==> src/rtl/ysyx_22040365_ifu.sv <==
// Instruction fetch unit: owns the PC, fetches one word at a time from instruction
// memory (one request outstanding at most) and presents it to decode on a valid/ready
// channel. Execute redirects override everything; a fetch already in flight when a
// redirect lands is flagged and its response discarded.
`timescale 1ns/1ps
module ysyx_22040365_ifu #(
  parameter int unsigned          ADDR_W   = 64,
  parameter logic [ADDR_W-1:0]    RESET_PC = 64'h0000_0000_8000_0000
) (
  input  logic              clk,
  input  logic              rst,

  output logic              imem_req_valid,
  input  logic              imem_req_ready,
  output logic [ADDR_W-1:0] imem_req_addr,
  input  logic              imem_resp_valid,
  input  logic [31:0]       imem_resp_data,

  output logic              inst_valid,
  input  logic              inst_ready,
  output logic [31:0]       inst,
  output logic [ADDR_W-1:0] inst_pc,

  input  logic              redirect_valid,
  input  logic [ADDR_W-1:0] redirect_pc
);

  localparam logic [31:0] NopInst = 32'h0000_0013;

  typedef enum logic [1:0] {StIdle, StReq, StWait, StHold} state_e;

  state_e            state_q, state_d;
  logic [ADDR_W-1:0] pc_q, pc_d;
  logic              drop_q, drop_d;
  logic [31:0]       inst_q, inst_d;
  logic [ADDR_W-1:0] inst_pc_q, inst_pc_d;

  logic [ADDR_W-1:0] target;

  // Redirect targets are forced onto a word boundary.
  assign target = redirect_pc & ~ADDR_W'(3);

  // Next-state logic; redirect takes priority in every state.
  always_comb begin
    state_d   = state_q;
    pc_d      = pc_q;
    drop_d    = drop_q;
    inst_d    = inst_q;
    inst_pc_d = inst_pc_q;
    case (state_q)
      StIdle: begin
        state_d = StReq;
        if (redirect_valid) pc_d = target;
      end
      StReq: begin
        if (imem_req_ready) state_d = StWait;
        if (redirect_valid) begin
          pc_d = target;
          // The old-address request was accepted this cycle; its response is stale.
          if (imem_req_ready) drop_d = 1'b1;
        end
      end
      StWait: begin
        if (redirect_valid) begin
          pc_d = target;
          if (imem_resp_valid) begin
            // Response arriving now is for the old PC: discard it and refetch.
            drop_d  = 1'b0;
            state_d = StReq;
          end else begin
            drop_d = 1'b1;
          end
        end else if (imem_resp_valid) begin
          if (drop_q) begin
            drop_d  = 1'b0;
            state_d = StReq;
          end else begin
            inst_d    = imem_resp_data;
            inst_pc_d = pc_q;
            state_d   = StHold;
          end
        end
      end
      StHold: begin
        if (redirect_valid) begin
          pc_d    = target;
          state_d = StReq;
        end else if (inst_ready) begin
          pc_d    = pc_q + ADDR_W'(4);
          state_d = StReq;
        end
      end
      default: state_d = StIdle;
    endcase
  end

  // State and datapath registers with asynchronous active-low reset.
  always_ff @(posedge clk or negedge rst) begin
    if (!rst) begin
      state_q   <= StIdle;
      pc_q      <= RESET_PC;
      drop_q    <= 1'b0;
      inst_q    <= NopInst;
      inst_pc_q <= RESET_PC;
    end else begin
      state_q   <= state_d;
      pc_q      <= pc_d;
      drop_q    <= drop_d;
      inst_q    <= inst_d;
      inst_pc_q <= inst_pc_d;
    end
  end

  // Outputs decoded from the state register or driven straight from flops.
  always_comb begin
    imem_req_valid = (state_q == StReq);
    imem_req_addr  = pc_q;
    inst_valid     = (state_q == StHold);
    inst           = inst_q;
    inst_pc        = inst_pc_q;
  end

endmodule

==> config.mk <==
export PLATFORM = ihp-sg13g2
export DESIGN_NAME = ysyx_22040365_ifu
export DESIGN_NICKNAME = d
export VERILOG_FILES = /design/src/rtl/ysyx_22040365_ifu.sv
export SDC_FILE = /design/constraint.sdc
export NUM_CORES = 1
export LEC_CHECK = 0
export BUFFER_PORTS_ARGS = -buffer_cell sg13g2_buf_2
export CAP_MARGIN = 0
export CORE_ASPECT_RATIO = 0.9
export CORE_MARGIN = 20
export CORE_UTILIZATION = 40
export CTS_CLUSTER_SIZE = 4
export DETAILED_ROUTE_END_ITERATION = 16
export PLACE_DENSITY = 0.67
export SETUP_SLACK_MARGIN = 0.1
export SYNTH_ARGS = -nofsm -noshare
export SYNTH_HDL_FRONTEND = slang
export SYNTH_SLANG_ARGS = --single-unit
==> constraint.sdc <==
create_clock -name clk -period 1.3 [get_ports clk]
set_input_delay 0.195 -clock clk [delete_from_list [all_inputs] [get_ports clk]]
set_output_delay 0.195 -clock clk [all_outputs]
set_load 0.02 [all_outputs]
# Yosys cells after proc, flatten, opt, wreduce, memory -nomap -nowiden
# Index checks and enable logic that the tools add are counted.
[op_classes] add_sub_neg=1 n_eq_ne=9 mux=18 bitwise=2 n_reduce_logical=7
[ops] operator="$mux 64" n=3
[ops] operator="$pmux 64 s2" n=1
[ops] operator="$add 64x3->64 const B" n=1
[ops] operator="$mux 2" n=7
[ops] operator="$pmux 2 s4" n=1
[ops] operator="$reduce_and 4->1" n=2
[ops] operator="$ne 2x1->1 const B" n=3
[ops] operator="$mux 1" n=5
[ops] operator="$eq 2x2->1 const B" n=2
[ops] operator="$ne 3x1->1 const B" n=1
[ops] operator="$ne 3x3->1 const B" n=1
[ops] operator="$reduce_and 3->1" n=1
[ops] operator="$reduce_or 3->1" n=1
[ops] operator="$eq 2x1->1 const B" n=1
[ops] operator="$logic_not 2->1" n=1
[ops] operator="$ne 2x2->1 const B" n=1
[ops] operator="$not 1->1" n=2
[ops] operator="$pmux 1 s2" n=1
[ops] operator="$reduce_and 2->1" n=1
[ops] operator="$reduce_bool 2->1" n=1
[totals] register_bits=163 inputBits=102 elab_cells=42

# Depth between registers and ports, before layout
# Gate-level depths: netlist of the first run.
[logic_depth] ltp_word=4 ltp_mapped=10 ltp_nobuf=5

# Least setup slack after synthesis of the first run
# Ideal clock, no wire load.
[synth_path] path_kind="register -> register" start="register pc_q[2], in the netlist imem_req_addr[2]" end="register pc_q[38], in the netlist imem_req_addr[38]" arrival_time_ps=1300 required_ps=1179 setup_slack_ps=-122 stages_incl_launch_ff=10 n_path_buf=4 path_cell_list="dfrbpq_1 -> buf_4 -> nand4_1 -> buf_2 -> or4_1 -> buf_4 -> or4_1 -> buf_4 -> mux2_1 -> nand2b_1"
[synth_via] elab_chain_len=4
[synth_lines] element="from (decl)" line_no="33" source="logic [ADDR_W-1:0] pc_q, pc_d;"
[synth_lines] element="from (signal assigned)" line_no="107" source="pc_q <= pc_d;"
[synth_lines] element="$add 64x3->64" line_no="89" source="pc_d = pc_q + ADDR_W'(4);"
[synth_lines] element="$mux 64" line_no="88" source="end else if (inst_ready) begin"
[synth_lines] element="$mux 64" line_no="85" source="if (redirect_valid) begin"
[synth_lines] element="$pmux 64 s2" line_no="50" source="case (state_q)"
# No other way between the ends. The select of a mux whose other input is x is not followed.
# A chain may end at the register's enable or synchronous reset.

# Worst setup path after layout of the first run
[layout_path] start="register pc_q[6], in the netlist imem_req_addr[6]" end="register pc_q[38], in the netlist imem_req_addr[38]"
# The elaborated chain is that of the path after synthesis.

==> results of run 1 <==
-- state kept, by name, indices dropped and copies added (netlist names) --
name,count
drop_q,1
state_q,2
imem_req_addr,62
inst,32
inst_pc,62
-- timing repair --
action	in CTS	in global routing
hold buffers	52	5
endpoints found under the hold margin	52	5
pin swaps	44	19
gates resized for setup	40	30
setup endpoints to repair	123	125
setup buffers	19	7
-- how the worst max path moves through the flow --
stage,start,slack [ns],endpoint,cells after the start
6_report,imem_req_addr[6],-0.06,imem_req_addr[38],7
5_1_grt,imem_req_addr[2],-0.15,imem_req_addr[43],7
4_1_cts,imem_req_addr[9],-0.07,imem_req_addr[43],7
3_5_place_dp,inst_ready,-0.09,imem_req_addr[43],7
3_3_place_gp,imem_req_addr[5],-0.11,imem_req_addr[19],8
2_1_floorplan,imem_req_addr[10],-0.1,imem_req_addr[38],8
-- metrics by stage --
stage	setup slack (ns)	utilization (%)	hold WS (ns)	cell area, sq um	total power, mW
finish	-0.0556	60.4	0.0154	20800	17.9
global route	-0.151	60.4	0.000153	20800	18.5
CTS	-0.0654	59.5	0.000116	20400	17.9
detailed placement	-0.0940	51.5	0.298	17700	12.4
global placement	-0.109	51.5	0.286	17700	12.3
floorplan	-0.0962	-	0.267	14400	10.8
-- cell usage in the layout, fill, tap and decap left out, types with 5 or more instances in the layout --
cell,count
nand3_1,50
nor2_1,23
inv_1,16
or4_1,13
nor4_2,14
nand2_1,56
nor2b_1,19
a22oi_1,16
buf_2,299
nor3_1,13
mux2_1,96
xnor2_1,14
nand2b_1,8
nand4_1,29
dlygate4sd3_1,57
o21ai_1,55
and4_1,7
dfrbpq_1,139
nand2_2,5
a21oi_1,10
buf_4,8
and2_1,11
dfrbpq_2,20
xor2_1,19
buf_16,18
buf_1,139
buf_8,60
-- cell families (layout without fill, tap and decap cells) --
family	after synthesis	count (layout)	share of synthesized area (%)
and+or+nand+nor	273	273	18.4
DFF	159	159	55.1
muxes	96	96	12.3
AOI/OAI and AO/OA	87	87	5.97
buffers and inverters	85	598	4.77
xor gates and xnor gates	33	33	3.39
other	1	4	0.0513
-- report_power, final --
part | internal [mW] | switching [mW]
logic | 1.70 | 1.90
clock network | 3.69 | 1.66
registers | 8.44 | 0.469
total | 13.8 | 4.03
-- per-layer routing --
metal,vias up,part of all wire [%]
Metal5,-,0
Metal4,0,1.3
Metal3,97,46
Metal2,3238,53
Metal1,3752,-
-- final cells by class --
cell class,count,area share (%)
Clock buffer,54,7.41
Clock inverter,1,0.0262
Inverter,16,0.428
Multi-Input combinational cell,489,28.1
Sequential cell,159,37.7
Tie cell,4,0.140
Timing Repair Buffer,527,26.3
-- worst register-to-register path: cells and delay by family, from the launching register on --
family / cells / stage delay (ns)
buffers and inverters: 2 / 0.21
multiplexers: 1 / 0.12
flip-flops: 1 / 0.18
AND/OR/NAND/NOR: 4 / 0.72
==> summary.md, run 1 <==
| Metric | Value |
|---|---|
| Vias in the first global route | `7501` |
| Worst path required time | `1.55 ns` |
| Largest cells by area after synthesis | `dfrbpq_1, mux2_1, o21ai_1` |
| Clock Skew | `0.00693 ns` |
| Worst Tran Pin Value | `0.241 ns` |
| GR Layer Usage Metal2 | `22.1%` |
| Critical path cell sequence | `nand4_1 > buf_2 > or4_1 > or4_1 > buf_4 > mux2_1 > nand2b_1` |
| Critical path peak fanout | `5` |
| Gr ovfl total | `0` |
| Crit path capture type | `flop` |
| Initial Util | `41.1%` |
| Hold WC Path Type | `in2reg` |
| Routed Metal3 length | `16.9 mm` |
| Max_cap viols | `0` |
| R2r setup slk | `-0.06 ns` |
| GRT Overall Usage | `9.24%` |
| Ratio of cells with drive above 1 in the final layout | `35.1%` |
| Worst-path clk slew | `0.03 ns` |
| HPWL after detailed placement | `28.8 mm` |
| CTS max path bufs | `3` |
| Num ports | `264` |
| P per Cell Area | `860 mW/mm^2` |
| Inst Count DP | `1112` |
| Cells after Synth | `734` |
| Critical path class | `reg2reg` |
| Synth Warn # | `1` |
| Metal3 Usage GRT | `15.5%` |
| Multi-input logic area | `0.00584 sq mm` |
| First-pass GRT wire length | `55.4 mm` |
| Pleak | `1030 nW` |
| Metal4 WL post-DR | `495 um` |
| Yosys reg bits | `159` |
| Reg2reg end | `imem_req_addr[38]` |
| Hold Path Stages | `3` |
| # port buffers | `257` |
| Grt Metal4 use | `0%` |
| DRT Wirelength | `37.0 mm` |
| Setup-failing EPs final | `16` |
| RSZ-0062 raised after global routing | `yes` |
| Slew Viols, Final | `0` |
| Max-fanout violation count | `1` |
| DR vias/cell | `5.67` |
| Worst-Skew Late Latency | `0.37 ns` |
| Delay-heaviest family, CP | `simple AND/OR/NAND/NOR gates` |
| GR peak layer | `Metal2` |
| Sequential Area | `0.00783 sq mm` |
| Hold Crit Start | `redirect_pc[12]` |
| Via count | `7087` |
| Final worst setup slack | `-0.0556 ns` |
| Post-route minimum period | `1.36 ns` |
| Die Y | `218 um` |
| Drt wl/cell | `29.6 um` |
| GPL Wtd Cong | `0.602` |
| Bufs and invs on worst path | `2` |
| Worst path slowest cell | `or4_1` |
| Synthesized area per cell | `19.3 sq um` |
| Core box area | `0.0344 sq mm` |
| Worst IR Drop VDD | `0.0138 V` |
| CP Launch Type | `flop` |
| Violated checks | `fanout limit, setup timing` |
| ANT cells | `0` |
| Crit-path max cell delay | `0.29 ns` |
| Clock sink count | `159` |
| Length of routed wiring on Metal2 | `19.6 mm` |
| Area grow syn2layout | `47.0%` |
| CTS H-tree depth | `5` |
| 1st-pass router iterations | `4` |
| Tap Count | `0` |
| Commonest cells in the netlist | `dfrbpq_1, mux2_1, nand2_1` |
| Synthesized area | `0.0141 sq mm` |
| CTS Root Cell | `buf_8` |
| Final Non-Filler Cells | `1250` |
| Fin nets | `1348` |
| Clock buffer count from CTS | `49` |
| Worst r2r path cells | `7` |
| Register area share after synthesis | `55.1%` |
| Pin count of the biggest net entering global routing | `17` |
| Synth unique cells | `33` |
| FILL cells | `1719` |
| Reg-to-Reg Start | `imem_req_addr[6]` |
| Setup TNS | `-0.408 ns` |
| Status | `finished with violations` |
| Cell with the most instances after synthesis | `dfrbpq_1` |
| # rows | `46` |
| Area leader, netlist | `dfrbpq_1` |
| Initial antenna violation count | `0` |
| Post-synth top area share | `55.1%` |
| Die extent in x | `238 um` |
| CTS tree | `done` |
| Post-route ant nets | `0` |
| Most used cell, CP | `or4_1` |
| Critical path arrival | `1.60 ns` |
| Period utilization | `104%` |
| DRC violation count after routing | `0` |
| Worst Hold Path EP | `imem_req_addr[12]` |
| Endpoints failing hold | `0` |
| Highest Clock Rate | `738 MHz` |
| Primary FF master, synth | `dfrbpq_1` |
| Worst slew margin | `90.4%` |
| Die area | `0.0520 sq mm` |
| Initial DRC count | `252` |
No activity file was read; power rests on OpenSTA's default activity.
==> inputs of run 2 (changes only) <==
- CORE_ASPECT_RATIO: 0.9 -> 1.75
==> summary.md, run 2 (synthesized netlist as in run 1, its figures left out) <==
| Metric | Value |
|---|---|
| Switching pwr | `4.12 mW` |
| First-pass GRT wire length | `56.0 mm` |
| Worst slew margin | `89.8%` |
| Violated checks | `fanout limit, setup timing` |
| Crit-path max cell delay | `0.18 ns` |
| Core box area | `0.0348 sq mm` |
| Status | `finished with violations` |
| Fin nets | `1406` |
| Pleak | `1020 nW` |
| Slew Viols, Final | `0` |
| Critical path peak fanout | `5` |
| Worst IR Drop VDD | `0.0122 V` |
| DRC violation count after routing | `0` |
| Final worst setup slack | `-0.0804 ns` |
| Clock sink count | `159` |
| Vias in the first global route | `7664` |
| Initial DRC count | `348` |
| Worst Hold Path EP | `imem_req_addr[63]` |
| Setup-failing EPs final | `28` |
| Most used cell, CP | `buf_8` |
| Delay-heaviest family, CP | `buffers and inverters` |
| Initial antenna violation count | `0` |
| Via count | `7392` |
| Num ports | `264` |
| Hold Crit Start | `redirect_pc[63]` |
| Tap Count | `0` |
| Die area | `0.0526 sq mm` |
| Crit path capture type | `flop` |
| Leading cell type in the layout, fill and taps excluded | `buf_2` |
| Bufs and invs on worst path | `6` |
| DR vias/cell | `5.64` |
| Clock Skew | `0.0404 ns` |
| Worst-path clk slew | `0.03 ns` |
| Worst path slowest cell | `dfrbpq_2` |
| Sw Ratio | `22.7%` |
| GPL Wtd Cong | `0.554` |
| Final hold slack | `0.0315 ns` |
| CTS H-tree depth | `5` |
| Worst path required time | `1.57 ns` |
| Commonest cells after routing, fill and taps aside | `buf_2, buf_1, dfrbpq_1` |
| GRT Overall Usage | `9.41%` |
| Gr ovfl total | `0` |
| Post-route ant nets | `0` |
| CTS max path bufs | `3` |
| Post-route minimum period | `1.38 ns` |
| Pin count of the biggest net entering global routing | `17` |
| Hold Path Stages | `3` |
| DRT Wirelength | `38.4 mm` |
| Clock buffer count from CTS | `49` |
| 1st-pass router iterations | `4` |
| Max-fanout violation count | `1` |
| Ratio of cells with drive above 1 in the final layout | `34.5%` |
| # port buffers | `257` |
| RSZ-0062 raised after global routing | `yes` |
| CP Launch Type | `flop` |
| Combinational Power Share | `20.8%` |
| CTS Root Cell | `buf_8` |
| Reg-to-Reg Start | `imem_req_addr[2]` |
| Final Util | `63.0%` |
| Critical path arrival | `1.66 ns` |
| Hold WC Path Type | `in2reg` |
| Flop pwr share | `49.2%` |
| Drt wl/cell | `29.3 um` |
| Highest Clock Rate | `724 MHz` |
| # rows | `65` |
| Endpoints failing hold | `0` |
| Die Y | `289 um` |
| R2r setup slk | `-0.08 ns` |
| Critical path class | `reg2reg` |
| Period utilization | `106%` |
| Initial Util | `40.6%` |
| Reg2reg end | `imem_req_addr[44]` |
| CTS tree | `done` |
| P per Cell Area | `828 mW/mm^2` |
| Die extent in x | `182 um` |
| Worst r2r path cells | `11` |
| Worst-Skew Late Latency | `0.39 ns` |
| ANT cells | `0` |
| Worst Tran Pin Value | `0.256 ns` |
| Int Pwr | `14.0 mW` |
| Area grow syn2layout | `55.0%` |
| Critical path cell sequence | `nand4_1 > buf_2 > buf_8 > buf_8 > buf_8 > nor4_2 > buf_4 > nand2_2 > buf_2 > or4_1 > nand3_1` |
| Max_cap viols | `0` |
| Clock network power share | `30.0%` |
| HPWL after detailed placement | `28.8 mm` |
[run 2: cell types whose count changed in the layout (fill, tap and decap cells not counted), sizes merged]
cell | before | now
buf | 524 | 562
dlygate4sd3 | 57 | 80
[run 2: final cells by class]
type	instances	area, sq um
timing repair buffer	585	6570
multi-input combinational	489	5830
inverter	16	87.1
clock inverter	1	5.44
sequential	159	7830
tie	4	29.0
fill	1671	12900
clock buffer	57	1560
[run 2: how the worst max path moves through the flow]
| stage | to | depth (start not counted) | from |
|---|---|---|---|
| after global routing | imem_req_addr[28] | 8 | imem_req_addr[11] |
| after CTS | imem_req_addr[40] | 7 | imem_req_addr[2] |
| after floorplan | imem_req_addr[38] | 8 | imem_req_addr[10] |
| after global placement | inst_pc[25] | 6 | state_q[1] |
| final | imem_req_addr[44] | 11 | imem_req_addr[2] |
| after detailed placement | inst_pc[17] | 6 | redirect_valid |
[run 2: what timing repair did]
item,4_1_cts,5_1_grt
setup buffers,31,36
resized for setup,49,59
hold buffers,75,5
endpoints found under the hold margin,75,5
cloned,0,0
pin swaps,24,43
setup endpoints to repair,148,149
[run 2: worst register-to-register path: stages (launching register included)]
cell	delay (ns)
dfrbpq_2	0.18
nand4_1	0.11
buf_2	0.12
buf_8	0.09
buf_8	0.07
buf_8	0.07
nor4_2	0.11
buf_4	0.15
nand2_2	0.08
buf_2	0.09
or4_1	0.15
nand3_1	0.04
[run 2: power groups by stage]
stage | clock (mW) | sequential [mW] | combinational [mW]
after CTS | 5.48 | 8.93 | 3.65
after global placement | 0 | 8.93 | 3.39
final | 5.44 | 8.93 | 3.77
after detailed placement | 0 | 8.96 | 3.44
after floorplan | 0 | 9.61 | 1.14
after global routing | 5.72 | 9.04 | 4.05
[run 2: metrics by stage]
| stage | power, mW | setup TNS (ns) | setup slack, ns | cells | cell area [sq um] |
|---|---|---|---|---|---|
| after floorplan | 10.8 | -1.08 | -0.0962 | 737 | 14400 |
| after global placement | 12.3 | -1.17 | -0.0398 | 1105 | 17700 |
| after detailed placement | 12.4 | -2.59 | -0.0819 | 1106 | 17700 |
| after CTS | 18.1 | -0.0849 | -0.0307 | 1270 | 21000 |
| after global routing | 18.8 | -9.59 | -0.219 | 1311 | 21900 |
| final | 18.1 | -0.565 | -0.0804 | 1311 | 21900 |
[run 2: routing by layer]
layer	global-route usage, %	routed length [um]	vias to the layer above
Metal5	0	14	-
Metal4	0	981	2
Metal2	25.1	21800	3359
Metal3	13.8	15600	152
Metal1	-	-	3879
==> inputs of run 3 (changes only) <==
- CTS_BUF_LIST: default -> sg13g2_buf_4 sg13g2_buf_8 sg13g2_buf_16
==> summary.md, run 3 (synthesized netlist as in run 1, its figures left out) <==
| Metric | Value |
|---|---|
| Metal3 Usage GRT | `13.8%` |
| Final hold slack | `0.0263 ns` |
| Setup-failing EPs final | `30` |
| Initial antenna violation count | `0` |
| Area grow syn2layout | `56.9%` |
| Flop pwr share | `49.1%` |
| Worst slew margin | `89.9%` |
| Fin nets | `1411` |
| Final Util | `63.8%` |
| Clock buffer count from CTS | `49` |
| Leading cell type in the layout, fill and taps excluded | `buf_2` |
| CTS Root Cell | `buf_8` |
| Vias in the first global route | `7664` |
| Critical path class | `reg2reg` |
| GRT Overall Usage | `9.41%` |
| Post-Place Setup Slack | `-0.0819 ns` |
| Worst-path clk slew | `0.03 ns` |
| Clock network power share | `29.7%` |
| Num ports | `264` |
| Worst Tran Pin Value | `0.253 ns` |
| GR Layer Usage Metal2 | `25.1%` |
| Worst-Skew Late Latency | `0.40 ns` |
| Worst path slowest cell | `dfrbpq_2` |
| CP Launch Type | `flop` |
| Highest Clock Rate | `726 MHz` |
| Initial Util | `40.6%` |
| # rows | `65` |
| Post-route design area | `0.0222 sq mm` |
| Inst Count DP | `1106` |
| Die area | `0.0526 sq mm` |
| Most used cell, CP | `buf_2` |
| Worst path required time | `1.58 ns` |
| Status | `finished with violations` |
| Critical path peak fanout | `5` |
| First-pass GRT wire length | `55.9 mm` |
| Ratio of cells with drive above 1 in the final layout | `35.2%` |
| P per Cell Area | `821 mW/mm^2` |
| HPWL after detailed placement | `28.8 mm` |
| ANT cells | `0` |
| Final worst setup slack | `-0.0772 ns` |
| CTS tree | `done` |
| Die Y | `289 um` |
| Core box area | `0.0348 sq mm` |
| Worst IR Drop VDD | `0.0122 V` |
| Sw Ratio | `23.0%` |
| Gr ovfl total | `0` |
| Critical path arrival | `1.66 ns` |
| Max_cap viols | `0` |
| Crit-path max cell delay | `0.18 ns` |
| Drt wl/cell | `29.5 um` |
| Int Pwr | `14.0 mW` |
| GPL Wtd Cong | `0.554` |
| RSZ-0062 raised after global routing | `yes` |
| Bufs and invs on worst path | `6` |
| Pleak | `1010 nW` |
| Grt Metal4 use | `0%` |
| # port buffers | `257` |
| Clock Skew | `0.0421 ns` |
| Dpl cell area | `0.0177 sq mm` |
| Combinational Power Share | `21.2%` |
| Hold WC Path Type | `in2reg` |
| Final Non-Filler Cells | `1316` |
| Critical path cell sequence | `nand4_1 > buf_2 > buf_8 > buf_2 > buf_2 > nor4_2 > buf_4 > nand2_2 > buf_2 > or4_1 > nand3_1` |
| Via count | `7398` |
| GR peak layer | `Metal2` |
| DRT Wirelength | `38.8 mm` |
| Post-route ant nets | `0` |
| Violated checks | `fanout limit, setup timing` |
| Max-fanout violation count | `1` |
| Slew Viols, Final | `0` |
| Endpoints failing hold | `0` |
| Period utilization | `106%` |
| Switching pwr | `4.19 mW` |
| Tap Count | `0` |
| DR vias/cell | `5.62` |
| Delay-heaviest family, CP | `buffers and inverters` |
| Post-route minimum period | `1.38 ns` |
| Crit path capture type | `flop` |
| FILL cells | `1638` |
| Clock sink count | `159` |
| Initial DRC count | `367` |
| 1st-pass router iterations | `5` |
| DRC violation count after routing | `0` |
| Pin count of the biggest net entering global routing | `17` |
| Commonest cells after routing, fill and taps aside | `buf_2, buf_1, dfrbpq_1` |
| Die extent in x | `182 um` |
| CTS max path bufs | `3` |
| CTS H-tree depth | `5` |
run 3: cell count changes in the layout (fill, tap and decap cells not counted):
cell	before	now
buf_16	26	34
inv_1	17	25
buf_1	164	159
buf_8	71	66
nor2_1	23	19
nor2_2	2	6
a21oi_1	9	6
a21oi_2	1	4
and2_1	11	10
and2_2	3	4
buf_2	291	290
nand2_1	56	55
nand2_2	5	6
run 3: power groups by stage:
stage               Combinational, mW  Clock, mW  Sequential, mW
floorplan                        1.14          0            9.61
global placement                 3.39          0            8.93
detailed placement               3.44          0            8.96
CTS                              3.65       5.43            8.93
global route                     4.14       5.68            9.06
finish                           3.86       5.41            8.95
run 3: final cells by class:
type	instances	area, sq um	area share, %
Timing Repair Buffer	590	6830	30.8
Sequential cell	159	7830	35.3
Clock buffer	49	1500	6.78
Inverter	16	87.1	0.392
Clock inverter	9	49.0	0.221
Multi-Input combinational cell	489	5860	26.4
Tie cell	4	29.0	0.131
run 3: through the flow:
step                      total power, mW  setup TNS, ns
after global placement               12.3          -1.17
after floorplan                      10.8          -1.08
after global routing                 18.9         -10.50
after detailed placement             12.4          -2.59
after CTS                            18.0        -0.0869
final                                18.2         -0.551
run 3: per-layer routing:
metal | part of all wire (%) | vias up | wire, um
Metal1 | - | 3886 | -
Metal2 | 58 | 3371 | 22300
Metal3 | 40 | 141 | 15700
Metal4 | 2.0 | 0 | 772
Metal5 | 0 | - | 0
run 3: final timing paths:
check	cells past startpoint	slack, ns	from	endpoint
worst max-delay path	11	-0.08	imem_req_addr[2]	imem_req_addr[44]
worst min-delay path	3	0.03	redirect_pc[63]	imem_req_addr[63]
worst max register to register	11	-0.08	imem_req_addr[2]	imem_req_addr[44]
worst min register to register	2	0.31	inst_pc[31]	inst_pc[31]
max in group asynchronous	4	0.57	rst	inst_pc[63]
min in group asynchronous	2	0.22	rst	inst_pc[3]
run 3: tightest hold or removal path, stage by stage:
cell and delay (ns):
buf_2 0.05, a221oi_1 0.06, nand3_1 0.03
run 3: repair_timing:
item,4_1_cts,5_1_grt
setup buffers,31,41
hold endpoints to repair,75,5
resized for setup,49,81
endpoints found under the setup margin,148,149
pin swaps,24,52
hold buffers,75,5
